[config.mk]
export PLATFORM = ihp-sg13g2
export DESIGN_NAME = sram_port_arbiter_flat
export DESIGN_NICKNAME = d
export VERILOG_FILES = /design/src/rtl/sram_arb_pkg.sv /design/src/rtl/sram_port_arbiter_if.sv /design/src/rtl/rr_picker.sv /design/src/rtl/sram_port_arbiter.sv /design/src/flat_wrapper.sv
export SDC_FILE = /design/constraint.sdc
export NUM_CORES = 1
export LEC_CHECK = 0
export ABC_AREA = 1
export BUFFER_PORTS_ARGS = -buffer_cell sg13g2_buf_2
export CAP_MARGIN = 20
export CORE_AREA = 22 22 155 92
export DETAILED_ROUTE_END_ITERATION = 10
export DIE_AREA = 0 0 177 114
export PLACE_DENSITY_LB_ADDON = 0.05
export SYNTH_ARGS = -nofsm -noshare
export SYNTH_HDL_FRONTEND = slang
export SYNTH_SLANG_ARGS = --single-unit
[constraint.sdc]
create_clock -name clk -period 1.9 [get_ports clk]
set_input_delay 0.19 -clock clk [delete_from_list [all_inputs] [get_ports clk]]
set_output_delay 0.19 -clock clk [all_outputs]
set_load 0.02 [all_outputs]
[src/rtl/sram_arb_pkg.sv]
// Shared types and constants for the SRAM port arbiter.
// Owner indices, request masks, FSM states and the read-return tag.
package sram_arb_pkg;

  localparam int unsigned NUM_REQ        = 3;
  localparam int unsigned OWNER_W        = 2;
  localparam int unsigned REQ_LOADER     = 0;
  localparam int unsigned REQ_ESTIMATOR  = 1;
  localparam int unsigned REQ_SERIALIZER = 2;

  typedef logic [OWNER_W-1:0] owner_t;
  typedef logic [NUM_REQ-1:0] req_mask_t;

  typedef enum logic {
    IDLE  = 1'b0,
    OWNED = 1'b1
  } arb_state_t;

  // One entry of the read-return pipeline.
  typedef struct packed {
    logic   valid;
    owner_t owner;
  } rtag_t;

  function automatic owner_t onehot_to_owner(input req_mask_t oh);
    owner_t idx;
    idx = '0;
    for (int unsigned i = 0; i < NUM_REQ; i++) begin
      if (oh[i]) idx = owner_t'(i);
    end
    return idx;
  endfunction

  // Successor of an owner index, modulo NUM_REQ.
  function automatic owner_t next_owner(input owner_t o);
    return (o >= owner_t'(NUM_REQ - 1)) ? '0 : o + owner_t'(1);
  endfunction

endpackage

[src/rtl/sram_port_arbiter_if.sv]
// Requester-side and SRAM-side signals of one arbitrated SRAM port.
// Requester slot i occupies bits [i*W +: W] of the packed addr/wdata vectors.
interface sram_port_arbiter_if #(
  parameter int unsigned DATA_WIDTH = 16,
  parameter int unsigned ADDR_WIDTH = 12
);
  import sram_arb_pkg::*;

  logic [NUM_REQ-1:0]            req;
  logic [NUM_REQ-1:0]            we;
  logic [NUM_REQ*ADDR_WIDTH-1:0] addr;
  logic [NUM_REQ*DATA_WIDTH-1:0] wdata;
  logic [NUM_REQ-1:0]            gnt;
  logic [NUM_REQ-1:0]            rvalid;
  logic [DATA_WIDTH-1:0]         rdata;

  logic                          sram_cs;
  logic                          sram_we;
  logic [ADDR_WIDTH-1:0]         sram_addr;
  logic [DATA_WIDTH-1:0]         sram_wdata;
  logic [DATA_WIDTH-1:0]         sram_rdata;

  // Requesters plus the SRAM macro as seen from outside the arbiter.
  modport master (
    output req, we, addr, wdata, sram_rdata,
    input  gnt, rvalid, rdata, sram_cs, sram_we, sram_addr, sram_wdata
  );

  modport slave (
    input  req, we, addr, wdata, sram_rdata,
    output gnt, rvalid, rdata, sram_cs, sram_we, sram_addr, sram_wdata
  );

endinterface

[src/rtl/rr_picker.sv]
// Combinational round-robin picker: first eligible request searching
// upward from last_owner+1 modulo NUM_REQ.
module rr_picker
  import sram_arb_pkg::*;
(
  input  req_mask_t req,
  input  owner_t    last_owner,
  input  req_mask_t exclude,
  output req_mask_t pick,
  output logic      valid
);

  req_mask_t cand;
  owner_t    idx;

  always_comb begin
    cand = req & ~exclude;
    pick = '0;
    idx  = last_owner;
    for (int unsigned k = 0; k < NUM_REQ; k++) begin
      idx = next_owner(idx);
      if ((pick == '0) && cand[idx]) pick[idx] = 1'b1;
    end
    valid = |cand;
  end

endmodule

[src/rtl/sram_port_arbiter.sv]
// Three-way round-robin arbiter for a single-port SRAM with burst lock,
// optional burst cap, and tagged read return to the issuing requester.
module sram_port_arbiter
  import sram_arb_pkg::*;
#(
  parameter int unsigned DATA_WIDTH   = 16,
  parameter int unsigned ADDR_WIDTH   = 12,
  parameter int unsigned READ_LATENCY = 1,
  parameter int unsigned MAX_BURST    = 256
) (
  input logic               clk,
  input logic               rst_n,
  sram_port_arbiter_if.slave bus
);

  localparam int unsigned CNT_W = (MAX_BURST < 2) ? 1 : $clog2(MAX_BURST + 1);

  arb_state_t        state_q, state_d;
  req_mask_t         gnt_q, gnt_d;
  owner_t            owner_q, owner_d;
  owner_t            last_q, last_d;
  logic [CNT_W-1:0]  cnt_q, cnt_d;

  req_mask_t         pick;
  logic              pick_vld;
  logic              contended;
  logic              cap_hit;

  logic              access;
  logic              we_c;

  rtag_t             pipe_q [READ_LATENCY];
  rtag_t             tag_in;
  req_mask_t         rvalid_q, rvalid_d;
  logic [DATA_WIDTH-1:0] rdata_q;

  // The current owner is excluded so a release or a cap revocation moves on.
  rr_picker u_picker (
    .req        (bus.req),
    .last_owner (last_q),
    .exclude    (gnt_q),
    .pick       (pick),
    .valid      (pick_vld)
  );

  always_ff @(posedge clk or negedge rst_n) begin
    if (!rst_n) begin
      state_q <= IDLE;
      gnt_q   <= '0;
      owner_q <= '0;
      last_q  <= owner_t'(REQ_SERIALIZER);
      cnt_q   <= '0;
    end else begin
      state_q <= state_d;
      gnt_q   <= gnt_d;
      owner_q <= owner_d;
      last_q  <= last_d;
      cnt_q   <= cnt_d;
    end
  end

  always_comb begin
    state_d   = state_q;
    gnt_d     = gnt_q;
    owner_d   = owner_q;
    last_d    = last_q;
    cnt_d     = cnt_q;
    contended = |(bus.req & ~gnt_q);
    cap_hit   = (MAX_BURST != 0) && contended &&
                (cnt_q == CNT_W'(MAX_BURST - 1));

    unique case (state_q)
      IDLE: begin
        if (pick_vld) begin
          state_d = OWNED;
          gnt_d   = pick;
          owner_d = onehot_to_owner(pick);
          last_d  = onehot_to_owner(pick);
          cnt_d   = '0;
        end
      end
      OWNED: begin
        if (bus.req[owner_q] && !cap_hit) begin
          if (contended && (MAX_BURST != 0)) cnt_d = cnt_q + CNT_W'(1);
        end else if (pick_vld) begin
          // Handover in the same edge, no idle bubble.
          gnt_d   = pick;
          owner_d = onehot_to_owner(pick);
          last_d  = onehot_to_owner(pick);
          cnt_d   = '0;
        end else begin
          state_d = IDLE;
          gnt_d   = '0;
          cnt_d   = '0;
        end
      end
      default: begin
        state_d = IDLE;
        gnt_d   = '0;
        cnt_d   = '0;
      end
    endcase
  end

  // SRAM port mux; address and data are zeroed when no access is taking place.
  always_comb begin
    access = |(gnt_q & bus.req);
    we_c   = access & bus.we[owner_q];
  end

  assign bus.sram_cs    = access;
  assign bus.sram_we    = we_c;
  assign bus.sram_addr  = access ? bus.addr[32'(owner_q) * ADDR_WIDTH +: ADDR_WIDTH]
                                 : '0;
  assign bus.sram_wdata = access ? bus.wdata[32'(owner_q) * DATA_WIDTH +: DATA_WIDTH]
                                 : '0;

  always_comb begin
    tag_in       = '0;
    tag_in.valid = access & ~we_c;
    tag_in.owner = owner_q;
    rvalid_d     = '0;
    if (pipe_q[READ_LATENCY-1].valid) rvalid_d[pipe_q[READ_LATENCY-1].owner] = 1'b1;
  end

  // Read tags ride alongside the SRAM latency; rvalid_q is the final stage.
  always_ff @(posedge clk or negedge rst_n) begin
    if (!rst_n) begin
      for (int unsigned i = 0; i < READ_LATENCY; i++) pipe_q[i] <= '0;
      rvalid_q <= '0;
      rdata_q  <= '0;
    end else begin
      pipe_q[0] <= tag_in;
      for (int unsigned i = 1; i < READ_LATENCY; i++) pipe_q[i] <= pipe_q[i-1];
      rvalid_q <= rvalid_d;
      rdata_q  <= bus.sram_rdata;
    end
  end

  assign bus.gnt    = gnt_q;
  assign bus.rvalid = rvalid_q;
  assign bus.rdata  = rdata_q;

endmodule

[src/flat_wrapper.sv]
// flat-port wrapper written by rule: the top's interface ports become plain ports
module sram_port_arbiter_flat import sram_arb_pkg::*;
#(
  parameter int unsigned DATA_WIDTH   = 16,
  parameter int unsigned ADDR_WIDTH   = 12,
  parameter int unsigned READ_LATENCY = 1,
  parameter int unsigned MAX_BURST    = 256
)
  (clk, rst_n, bus_req, bus_we, bus_addr, bus_wdata, bus_sram_rdata, bus_gnt, bus_rvalid, bus_rdata, bus_sram_cs, bus_sram_we, bus_sram_addr, bus_sram_wdata);
  sram_port_arbiter_if #(.DATA_WIDTH(DATA_WIDTH), .ADDR_WIDTH(ADDR_WIDTH)) bus_i ();
  input logic clk;
  input logic rst_n;
  input wire logic [$bits(bus_i.req)-1:0] bus_req;
  input wire logic [$bits(bus_i.we)-1:0] bus_we;
  input wire logic [$bits(bus_i.addr)-1:0] bus_addr;
  input wire logic [$bits(bus_i.wdata)-1:0] bus_wdata;
  input wire logic [$bits(bus_i.sram_rdata)-1:0] bus_sram_rdata;
  output wire logic [$bits(bus_i.gnt)-1:0] bus_gnt;
  output wire logic [$bits(bus_i.rvalid)-1:0] bus_rvalid;
  output wire logic [$bits(bus_i.rdata)-1:0] bus_rdata;
  output wire logic [$bits(bus_i.sram_cs)-1:0] bus_sram_cs;
  output wire logic [$bits(bus_i.sram_we)-1:0] bus_sram_we;
  output wire logic [$bits(bus_i.sram_addr)-1:0] bus_sram_addr;
  output wire logic [$bits(bus_i.sram_wdata)-1:0] bus_sram_wdata;
  assign bus_i.req = bus_req;
  assign bus_i.we = bus_we;
  assign bus_i.addr = bus_addr;
  assign bus_i.wdata = bus_wdata;
  assign bus_i.sram_rdata = bus_sram_rdata;
  assign bus_gnt = bus_i.gnt;
  assign bus_rvalid = bus_i.rvalid;
  assign bus_rdata = bus_i.rdata;
  assign bus_sram_cs = bus_i.sram_cs;
  assign bus_sram_we = bus_i.sram_we;
  assign bus_sram_addr = bus_i.sram_addr;
  assign bus_sram_wdata = bus_i.sram_wdata;
  sram_port_arbiter #(.DATA_WIDTH(DATA_WIDTH), .ADDR_WIDTH(ADDR_WIDTH), .READ_LATENCY(READ_LATENCY), .MAX_BURST(MAX_BURST)) u_core (.clk(clk), .rst_n(rst_n), .bus(bus_i));
endmodule
==> results of run 1 <==
-- final cells by class --
| class | count | area [sq um] | share of cell area (%) |
|---|---|---|---|
| Multi-Input combinational cell | 247 | 2145 | 35.88 |
| Inverter | 27 | 174.2 | 2.914 |
| Sequential cell | 38 | 1862 | 31.15 |
| Clock buffer | 9 | 130.6 | 2.186 |
| Clock inverter | 2 | 10.89 | 0.1821 |
| Timing Repair Buffer | 188 | 1655 | 27.69 |
-- per-stage QoR --
step | cells | hold WS [ps]
6_report | 511 | 54.38
4_1_cts | 511 | 45.63
3_3_place_gp | 500 | 232.4
2_1_floorplan | 330 | 211.8
5_1_grt | 511 | 28.76
3_5_place_dp | 500 | 232.5
-- kinds of logic (layout without fill, tap and decap cells) --
logic type      after synthesis  after routing
buf+inv                      45            226
flops                        38             38
compound gates               42             42
simple gates                205            205
-- final timing paths --
| kind | to | from | slack [ps] | depth (start not counted) |
|---|---|---|---|---|
| worst max-delay path | bus_sram_wdata[0] | u_core.owner_q[0] | 190 | 8 |
| worst min-delay path | u_core.bus.rdata[7] | bus_sram_rdata[7] | 50 | 1 |
| worst max register to register | u_core.owner_q[1] | u_core.owner_q[0] | 550 | 11 |
| worst min register to register | u_core.pipe_q[1] | u_core.owner_q[1] | 250 | 0 |
| max in group asynchronous | u_core.bus.rdata[14] | rst_n | 1230 | 3 |
| min in group asynchronous | u_core.bus.gnt[1] | rst_n | 180 | 1 |
-- per-layer routing --
layer | share of wire [%] | up-vias | routed length, um
Metal4 | 0.54 | 0 | 67
Metal2 | 49 | 1203 | 6010
Metal1 | - | 1448 | -
Metal5 | 0 | - | 0
Metal3 | 51 | 25 | 6224
-- cells in the mapped netlist (all sizes together) (2+ instances only) --
cell type | number | share of area (%)
dfrbpq | 38 | 43
nor2 | 20 | 3.7
a21oi | 35 | 7.4
nand2 | 71 | 12
nor3 | 10 | 2.3
nand2b | 59 | 12
o21ai | 4 | 0.84
buf | 18 | 3.8
nand3 | 35 | 7.3
nand4 | 2 | 0.50
and2 | 3 | 0.63
inv | 27 | 4.0
and3 | 3 | 0.88
-- worst max-delay path: stages, from the launching register on --
cell      delay (ps)
dfrbpq_1         310
buf_1            150
buf_1            150
buf_1            160
buf_1            190
nand2b_1         100
nand3_1           60
a21oi_1           70
buf_2            110
-- registers in the layout, indices dropped and copies added (netlist names) --
signal and count:
u_core.bus.rvalid 3, u_core.pipe_q 3, u_core.cnt_q 9, u_core.bus.gnt 3
u_core.owner_q 2, u_core.bus.rdata 16, u_core.state_q 1, u_core.last_q 1
-- cells in the final DEF (no fill, tap or decap), types with 2 or more instances in the layout --
master	n
nand3_1	35
inv_2	2
nand2_2	4
nand2_1	67
nor3_1	9
inv_4	2
buf_1	28
nand2b_1	59
buf_4	9
buf_2	160
nand4_1	2
nor2_2	4
nor2_1	16
dfrbpq_1	38
and2_1	3
o21ai_1	4
a21oi_1	34
inv_1	24
and3_1	3
-- report_power, final --
part	switching (W)	internal (W)
Combinational	0.000929	0.000566
Clock	0.000173	0.000177
Sequential	0.0000765	0.00126
Total	0.00118	0.00200
==> summary.txt, run 1 <==
Place
  – Pre-CTS setup slack: 421.8 ps
  – Post-DP Area: 5835 sq um
  – PortBufs: 159
  – GP Congestion: 0.6001
  – Post-DP HPWL: 10,630 um

Global routing
  – Metal4 usage in global routing: 0%
  – Initial antenna violation count: 0
  – Metal2 Resource Use GR: 18.45%
  – GR Metal3 Demand/Resource: between 10 and 15%
  – Gr usage total: 8.184%
  – Remaining Overflow, GRT: 0
  – Number of global-route vias before repair: 2,802
  – Gr busiest metal: Metal2
  – Largest net degree at the start of global routing: 9
  – First-pass GRT wire length: ~18,000 um

Power and ir drop
  – PnR Total Power: 0.003181 W
  – P_leak: between 200 and 250 nW
  – PwrDens: 532.2 nW/um^2
  – Max VDD drop: ~0.025 V

Synth
  – Top_reg_cell synth: dfrbpq_1
  – Syn Area/Cell: 13.17 sq um
  – Synth Net Count: 438
  – Largest family of logic cells by synthesized area: simple AND/OR/NAND/NOR gates
  – Yosys reg bits: 38
  – Cell variety after synth: 27
  – Simple-gate portion of the synthesized area: 40.21%
  – YS warnings: 1
  – Mux share of post-synthesis cell area: 0%
  – Compound-Gate Fraction of Synth Area: 9.143%
  – Post-synthesis cell count: 330
  – Xor/xnor share of the synthesized area: 0%
  – Register area share after synthesis: 42.84%
  – Mapped Area: between 4000 and 5000 sq um

Run
  – Number of max-cap violations: 0

Timing
  – Sum Neg Setup Slack: 0 ps
  – Final Hold Viols: 0
  – Relative slew slack: 91.42%
  – Setup Viol. Count Final: 0
  – Final Critical Period: 1708 ps
  – Clock Skew: 2.832 ps
  – Final WS setup: 192.1 ps
  – Fin. max-slew vios: 0
  – Fmax: around 0.6 GHz
  – Max-fanout violation count: 0
  – Slew @ Worst Pin: 215.0 ps
  – Post-route clock period utilization: 89.89%
  – RSZ-0062 raised after global routing: no

Detailed routing
  – Routed Antenna Nets: 0
  – DRC: 0
  – Routed len/inst: 24.07 um
  – Final WL: approximately 12,000 um
  – Vias per inst: roughly 5.2
  – Initial DRC count: 110
  – Vias: 2,676
  – Pre-antenna DRT Iters: 4

Clocking
  – H-tree Lvls: 3
  – CTS Buf Count: 9
  – Root buffer cell: buf_4
  – Max Root-Sink Buffers: 2
  – Clock sinks: 38
  – Post-cts sizing count: 0
  – Worst-Skew Late Latency: 220 ps
  – Clock transition at path regs: around 40 ps
  – Setup Buffers After CTS: 0
  – CTS tree: done
  – Hold_buf cts: 0

Critical path
  – CP arrival: 1520 ps
  – Critical path type: reg -> out
  – Startpoint class of the critical path: flop
  – Crit. End Element: output pin
  – Crit-path max FO: 8
  – Worst Path Required: roughly 1700 ps

Finish
  – Final Util: roughly two thirds
  – Fin nets: 619
  – Filler cells: 480
  – Share of layout cells above drive strength 1: 36.01%
  – Area delta synth->final: 37.54%
  – Antenna Cells: 0
  – Final instance area: around 6000 sq um

Floorplanning
  – Chip width: 177 um
  – Core area: 9014 sq um
  – Tap Cells: 0
  – Initial Utilization: between 40% and 50%
  – I/O pins: 160
  – Total Die Area: slightly above 20,000 sq um
  – Row count: 18
  – DIE HEIGHT: between 100 and 150 um

Status
  – Status: finished clean

Min path
  – Worst Hold Class: in -> reg
Power figures use the tool's default switching activity.
==> inputs of run 2 (changes only) <==
--- a/config.mk
+++ b/config.mk
@@ -8,9 +8,9 @@
 export ABC_AREA = 1
 export BUFFER_PORTS_ARGS = -buffer_cell sg13g2_buf_2
 export CAP_MARGIN = 20
-export CORE_AREA = 22 22 155 92
+export CORE_AREA = 22 22 171 100
 export DETAILED_ROUTE_END_ITERATION = 10
-export DIE_AREA = 0 0 177 114
+export DIE_AREA = 0 0 193 122
 export PLACE_DENSITY_LB_ADDON = 0.05
 export SYNTH_ARGS = -nofsm -noshare
 export SYNTH_HDL_FRONTEND = slang
==> run 2 against run 1 <==
Hold slack improved by 54 ps; setup slack improved by 150 ps; clock-buffer cell count did not move; die area rose by 17%; critical path depth fell by 1; total power rose by 6.9%; cell count rose by 0.20%; sequential cell count did not move; sequential power barely moved; non-clock buffer count rose by 1; register-to-register slack barely moved; largest cell class unchanged; largest power group unchanged; highest routed layer unchanged.
==> summary.txt, run 2 (synthesized netlist as in run 1, its figures left out) <==
Critical path
  – Crit. End Element: output pin
  – Worst path slowest cell: dfrbpq_1
  – Worst r2r src: u_core.owner_q[0]
  – Worst Path Required: 1710 ps (about the same)
  – CP max stage delay: 300 ps (about the same)
  – CP cell instances: buf_1 > buf_1 > buf_1 > nand2b_1 > nand3_1 > a21oi_1 > buf_2
  – Worst-case reg-to-reg path depth: 11 (unchanged)
  – Critical path type: reg -> out
  – R2r setup slk: 550 ps (about the same)
  – CP arrival: 1360 ps (-160 ps)
  – Startpoint class of the critical path: flop
  – Crit-path max FO: 8 (unchanged)
  – Crit path top cell by count: buf_1
  – FF-to-FF End: u_core.bus.gnt[0]

Detailed routing
  – Routed len/inst: 24.87 um (+3.3%)
  – Routed Antenna Nets: 0 (unchanged)
  – Initial DRC count: 117 (+6.4%)
  – Final WL: 12,730 um (+3.5%)
  – Pre-antenna DRT Iters: 4 (unchanged)
  – Vias per inst: 5.213 (-0.46%)
  – DRC: 0 (unchanged)
  – Vias: 2,669 (-0.26%)

Finish
  – Post-Layout Cell Count: 512 (+0.20%)
  – Filler cells: 677 (+41%)
  – Antenna Cells: 0 (unchanged)
  – Most frequent cells in the layout: buf_2, nand2_1, nand2b_1, dfrbpq_1, nand3_1
  – Most common cell after layout, fill and taps aside: buf_2
  – Storage element area: 1862 sq um (unchanged)
  – Footprint of the multi-input gates: 2145 sq um (unchanged)
  – Area delta synth->final: 39.58%
  – Share of layout cells above drive strength 1: 35.94% (-0.070 points)
  – Max reg flops: 16 (unchanged)
  – Fin nets: 620 (+0.16%)

Timing
  – Final Hold Viols: 0 (unchanged)
  – Fmax: 0.6434 GHz (+9.9%)
  – Hold Slack: 107.9 ps (+53.51 ps)
  – Slew @ Worst Pin: 216.7 ps (+1.644 ps)
  – Final Critical Period: 1554 ps (-153.6 ps)
  – Setup Viol. Count Final: 0 (unchanged)
  – Fin. max-slew vios: 0 (unchanged)
  – Post-route clock period utilization: 81.81% (-8.1 points)
  – Sum Neg Setup Slack: 0 ps (unchanged)
  – RSZ-0062 raised after global routing: no
  – Clock Skew: 3.192 ps (+0.3604 ps)
  – Max-fanout violation count: 0 (unchanged)
  – Final WS setup: 345.7 ps (+153.6 ps)
  – Relative slew slack: 91.36% (about the same)

Min path
  – Worst Hold Class: in -> reg
  – Min-Delay Path Depth: 1 (unchanged)
  – Min-delay src: bus_sram_rdata[0]
  – Hold Crit Endpoint: u_core.bus.rdata[0]

Floorplanning
  – Chip width: 193 um (+9.0%)
  – DIE HEIGHT: 122 um (+7.0%)
  – Tap Cells: 0 (unchanged)
  – I/O pins: 160 (unchanged)
  – Core area: 11,250 sq um (+25%)
  – Row count: 20 (+2)
  – Total Die Area: 23,550 sq um (+17%)
  – Initial Utilization: 38.63% (-9.6 points)

Power and ir drop
  – PnR Total Power: 0.003400 W (+6.9%)
  – Max VDD drop: 0.007657 V (-70%)
  – P_leak: 358.7 nW (+57%)
  – PwrDens: 560.5 nW/um^2 (+5.3%)

Global routing
  – Number of global-route vias before repair: 2,849 (+1.7%)
  – Gr usage total: 7.226% (-0.96 points)
  – Initial antenna violation count: 0 (unchanged)
  – Largest net degree at the start of global routing: 9 (unchanged)
  – Remaining Overflow, GRT: 0 (unchanged)
  – First-pass GRT wire length: 18,850 um (+2.1%)

Place
  – Post-DP HPWL: 10,930 um (+2.8%)
  – Pre-CTS setup slack: 526.2 ps (+104.4 ps)
  – GP Congestion: 0.5852 (-2.5%)
  – Placed Cells incl. Taps: 501 (+0.20%)
  – PortBufs: 159 (unchanged)

Run
  – Number of max-cap violations: 0 (unchanged)

Clocking
  – Hold_buf cts: 0 (unchanged)
  – Post-cts sizing count: 0 (unchanged)
  – Clock transition at path regs: 30 ps (about the same)
  – Root buffer cell: buf_8
  – Worst-Skew Late Latency: 170 ps (-50 ps)
  – CTS tree: done
  – Setup Buffers After CTS: 0 (unchanged)
  – H-tree Lvls: 3 (unchanged)
  – CTS Buf Count: 9 (unchanged)
  – Clock sinks: 38 (unchanged)
  – Max Root-Sink Buffers: 2 (unchanged)

Status
  – Status: finished clean
run 2: report_power, final:
part	switching [W]	internal (W)
Sequential	0.0000766	0.00126
Clock	0.000202	0.000350
Combinational	0.000937	0.000570
run 2: area by class of cell:
class,count,area share (%)
Inverter,27,2.872
Multi-Input combinational cell,247,35.36
Clock inverter,2,0.1795
Timing Repair Buffer,189,27.40
Clock buffer,9,3.500
Sequential cell,38,30.69
run 2: critical path: cells and delay by family, from the launching register on:
family,cells,cell delay (ps)
buffers and inverters,4,650
flip-flops,1,300
AND/OR/NAND/NOR,2,170
AO/OA/AOI/OAI,1,70
run 2: per-stage QoR:
| step | instance area, sq um | util (%) |
|---|---|---|
| after CTS | 6066 | 53.92 |
| after detailed placement | 5842 | 51.94 |
| after floorplan | 4345 | - |
| after global routing | 6066 | 53.92 |
| after global placement | 5842 | 51.94 |
| final | 6066 | 53.92 |
run 2: worst max path at each step:
stage                 startpoint                end  cells after the start
2_1_floorplan  u_core.bus.gnt[2]        bus_sram_we                      6
3_3_place_gp     u_core.cnt_q[0]  u_core.owner_q[0]                      8
3_5_place_dp   u_core.owner_q[0]  bus_sram_wdata[1]                      7
4_1_cts        u_core.owner_q[0]  bus_sram_wdata[1]                      7
5_1_grt        u_core.owner_q[0]  bus_sram_wdata[1]                      7
6_report       u_core.owner_q[0]  bus_sram_wdata[1]                      7
run 2: layer usage:
metal,up-vias,track usage (%),routed length [um],part of all wire (%)
Metal1,1452,-,-,-
Metal2,1194,16.86,6377,50
Metal3,23,12.59,6244,49
Metal4,0,0,110,0.86
Metal5,-,0,0,0
==> inputs of run 3 (changes only) <==
--- a/config.mk
+++ b/config.mk
@@ -5,12 +5,12 @@
 export SDC_FILE = /design/constraint.sdc
 export NUM_CORES = 1
 export LEC_CHECK = 0
-export ABC_AREA = 1
+export ABC_AREA = 0
 export BUFFER_PORTS_ARGS = -buffer_cell sg13g2_buf_2
 export CAP_MARGIN = 20
-export CORE_AREA = 22 22 171 100
+export CORE_AREA = 22 22 164 97
 export DETAILED_ROUTE_END_ITERATION = 10
-export DIE_AREA = 0 0 193 122
+export DIE_AREA = 0 0 186 119
 export PLACE_DENSITY_LB_ADDON = 0.05
 export SYNTH_ARGS = -nofsm -noshare
 export SYNTH_HDL_FRONTEND = slang
==> constraint.sdc (replaced) <==
create_clock -name clk -period 1.5 [get_ports clk]
set_input_delay 0.15 -clock clk [delete_from_list [all_inputs] [get_ports clk]]
set_output_delay 0.15 -clock clk [all_outputs]
set_load 0.02 [all_outputs]
==> run 3 against run 2 <==
Hold slack worse by 38 ps; non-clock buffer count grew 3; synthesized cell count shrank 30%; global-route usage grew 0.16 points; sequential cell count unchanged; via count fell by 12%; total power up 23%; clock-buffer cell count unchanged; critical endpoint is now bus_sram_wdata[12].
==> summary.txt, run 3 <==
Synth
  – Post-synthesis cell count: 230 (-30%)
  – Synth top area cells: dfrbpq_1, mux2_1, a22oi_1
  – Top_reg_cell synth: dfrbpq_1
  – YS warnings: 1 (unchanged)
  – Synth Net Count: 338 (-23%)
  – Syn Area/Cell: 17.12 sq um (+30%)
  – Cell taking the most area after synthesis: dfrbpq_1
  – Yosys reg bits: 38 (unchanged)
  – Commonest cells post-synth: dfrbpq_1, a22oi_1, nor2_1, mux2_1, o21ai_1
  – Synth top area share: 47.30% (+4.5 points)
  – Mapped Area: 3937 sq um (-9.4%)
  – Register area share after synthesis: 47.30% (+4.5 points)
  – Count leader, synth: dfrbpq_1
  – Cell variety after synth: 27 (unchanged)

Finish
  – Antenna Cells: 0 (unchanged)
  – Most common cell after layout, fill and taps aside: buf_2
  – Max reg flops: 16 (unchanged)
  – Filler cells: 591 (-13%)
  – Most frequent cells in the layout: buf_2, dfrbpq_1, a22oi_1, nor2_1, mux2_1
  – Post-Layout Cell Count: 415 (-19%)
  – Area delta synth->final: 44.06%
  – Fin nets: 523 (-16%)
  – Share of layout cells above drive strength 1: 43.37% (+7.4 points)

Place
  – GP Congestion: 0.6156 (+5.2%)
  – PortBufs: 159 (unchanged)
  – Pre-CTS setup slack: 178.8 ps (-347.4 ps)
  – Post-DP HPWL: 10,730 um (-1.8%)
  – Placed Cells incl. Taps: 402 (-20%)

Timing
  – Slew @ Worst Pin: 223.2 ps (+6.560 ps)
  – Clock Skew: 1.694 ps (-1.498 ps)
  – Final WS setup: 123.4 ps (-222.3 ps)
  – Final Critical Period: around 1400 ps
  – Fin. max-slew vios: 0 (unchanged)
  – Sum Neg Setup Slack: 0 ps (unchanged)
  – Max-fanout violation count: 0 (unchanged)
  – Fmax: 0.7264 GHz
  – Relative slew slack: 91.10% (-0.26 points)
  – Setup Viol. Count Final: 0 (unchanged)
  – Final Hold Viols: 0 (unchanged)
  – RSZ-0062 raised after global routing: no
  – Post-route clock period utilization: 91.77%

Global routing
  – Largest net degree at the start of global routing: 9 (unchanged)
  – Gr usage total: 7.390% (+0.16 points)
  – Remaining Overflow, GRT: 0 (unchanged)
  – Number of global-route vias before repair: 2,448 (-14%)
  – First-pass GRT wire length: 17,990 um (-4.5%)
  – Initial antenna violation count: 0 (unchanged)

Min path
  – Min-Delay Path Depth: 1 (unchanged)
  – Worst Hold Class: in -> reg
  – Hold Crit Endpoint: u_core.bus.rdata[0]
  – Min-delay src: bus_sram_rdata[0]

Floorplanning
  – Chip width: 186 um (-3.6%)
  – Total Die Area: 22,130 sq um (-6.0%)
  – Initial Utilization: 38.72% (+0.086 points)
  – I/O pins: 160 (unchanged)
  – Core area: 10,170 sq um (-9.6%)
  – DIE HEIGHT: 119 um (-2.5%)
  – Row count: 19 (-5.0%)
  – Tap Cells: 0 (unchanged)

Power and ir drop
  – Register share of total power: 40.3% (+0.9 points)
  – Combinational power share: 43.0% (-1.4 points)
  – Clk network pwr share: 16.7% (+0.5 points)
  – Max VDD drop: 0.008909 V (+16%)
  – Sw Ratio: 32.31% (-3.4 points)
  – P_leak: 315.9 nW (-12%)
  – Psw: 0.001353 W (+11%)
  – PwrDens: 738.0 nW/um^2 (+32%)
  – PnR Total Power: 0.004186 W (+23%)
  – Internal cell power: 0.002833 W (+30%)

Critical path
  – Worst r2r src: u_core.cnt_q[0]
  – CP cell instances: buf_1 > buf_1 > mux2_1 > a22oi_1 > nor2_1 > buf_2
  – CP max stage delay: 270 ps (-30 ps)
  – Worst-case reg-to-reg path depth: 6 (-5)
  – Worst path slowest cell: dfrbpq_1
  – Crit path top cell by count: buf_1
  – Startpoint class of the critical path: flop
  – Crit. End Element: output pin
  – Critical path type: reg -> out
  – Worst Path Required: 1350 ps (-360 ps)
  – Crit-path max FO: 7 (-1)
  – FF-to-FF End: u_core.owner_q[0]
  – R2r setup slk: 160 ps (-390 ps)
  – CP arrival: 1230 ps (-130 ps)

Clocking
  – Clock sinks: 38 (unchanged)
  – Root buffer cell: buf_8
  – CTS tree: done
  – H-tree Lvls: 3 (unchanged)
  – Worst-Skew Late Latency: 170 ps (about the same)
  – Max Root-Sink Buffers: 2 (unchanged)
  – Clock transition at path regs: 30 ps (about the same)
  – Hold_buf cts: 0 (unchanged)
  – CTS Buf Count: 9 (unchanged)

Detailed routing
  – Routed len/inst: 30.01 um (+21%)
  – Initial DRC count: 98 (-16%)
  – Vias: 2,338 (-12%)
  – Routed Antenna Nets: 0 (unchanged)
  – Metal3 wire len: 5760 um (-7.8%)
  – Final WL: 12,450 um (-2.2%)
  – Uppermost routed layer: Metal4
  – Vias per inst: 5.634 (+8.1%)
  – WL Metal2: 6653 um (+4.3%)
  – DRC: 0 (unchanged)
  – Pre-antenna DRT Iters: 4 (unchanged)
  – Metal4 WL: 41 um (-63%)

Status
  – Status: finished clean

Run
  – Number of max-cap violations: 0 (unchanged)
==> run 3: worst max path at each step <==
stage                       from            endpoint  slack [ps]  cells past startpoint
2_1_floorplan    u_core.cnt_q[0]   u_core.owner_q[0]         330                      7
3_3_place_gp     u_core.cnt_q[0]   u_core.bus.gnt[1]         220                      6
3_5_place_dp     u_core.cnt_q[0]   u_core.owner_q[0]         180                      6
4_1_cts        u_core.owner_q[1]   bus_sram_wdata[6]          60                      6
5_1_grt        u_core.owner_q[0]    bus_sram_addr[4]          40                      6
6_report       u_core.owner_q[0]  bus_sram_wdata[12]         120                      6
==> run 3: power groups by stage <==
stage	Clock, W	Sequential [W]	Combinational (W)
6_report	0.000700	0.00169	0.00180
5_1_grt	0.000752	0.00170	0.00196
4_1_cts	0.000715	0.00169	0.00178
3_5_place_dp	0	0.00170	0.00178
3_3_place_gp	0	0.00169	0.00176
2_1_floorplan	0	0.00170	0.00116
==> run 3: through the flow <==
step	util [%]	instance area (sq um)	hold WS [ps]
finish	55.77	5672	70.17
global route	55.77	5672	53.49
CTS	55.54	5648	62.34
detailed placement	53.35	5425	241.7
global placement	53.35	5425	241.2
floorplan	-	3937	182.2
==> run 3: cell families (layout without fill, tap and decap cells) <==
kind of cell / count (synthesis) / count (layout) / share of synthesized area [%]
mux: 31 / 31 / 14.29
flops: 38 / 38 / 47.30
compound gates: 63 / 63 / 16.70
buf+inv: 27 / 212 / 5.854
simple gates: 71 / 71 / 15.86
==> run 3: cell type report <==
cell class | instances | area [sq um] | share of cell area, %
Clock buffer | 9 | 212.3 | 3.743
Clock inverter | 2 | 10.89 | 0.1919
Inverter | 9 | 48.99 | 0.8637
Multi-Input combinational cell | 165 | 1845 | 32.53
Sequential cell | 38 | 1862 | 32.82
Timing Repair Buffer | 192 | 1693 | 29.85
==> run 3: worst max-delay path, delay by kind of cell, from the launching register on <==
family / cells / cell delay (ps)
AOI/OAI and AO/OA: 1 / 80
buffers and inverters: 3 / 450
DFF: 1 / 270
muxes: 1 / 200
and+or+nand+nor: 1 / 50
==> run 3: per-layer routing <==
metal	up-vias	global-route usage, %
Metal3	11	12.15
Metal2	1103	18.11
Metal1	1224	-
Metal4	0	0
Metal5	-	0
==> run 3: timing repair <==
item	CTS	global route
setup endpoints to repair	0	22
setup buffers	0	2
resized for setup	0	4
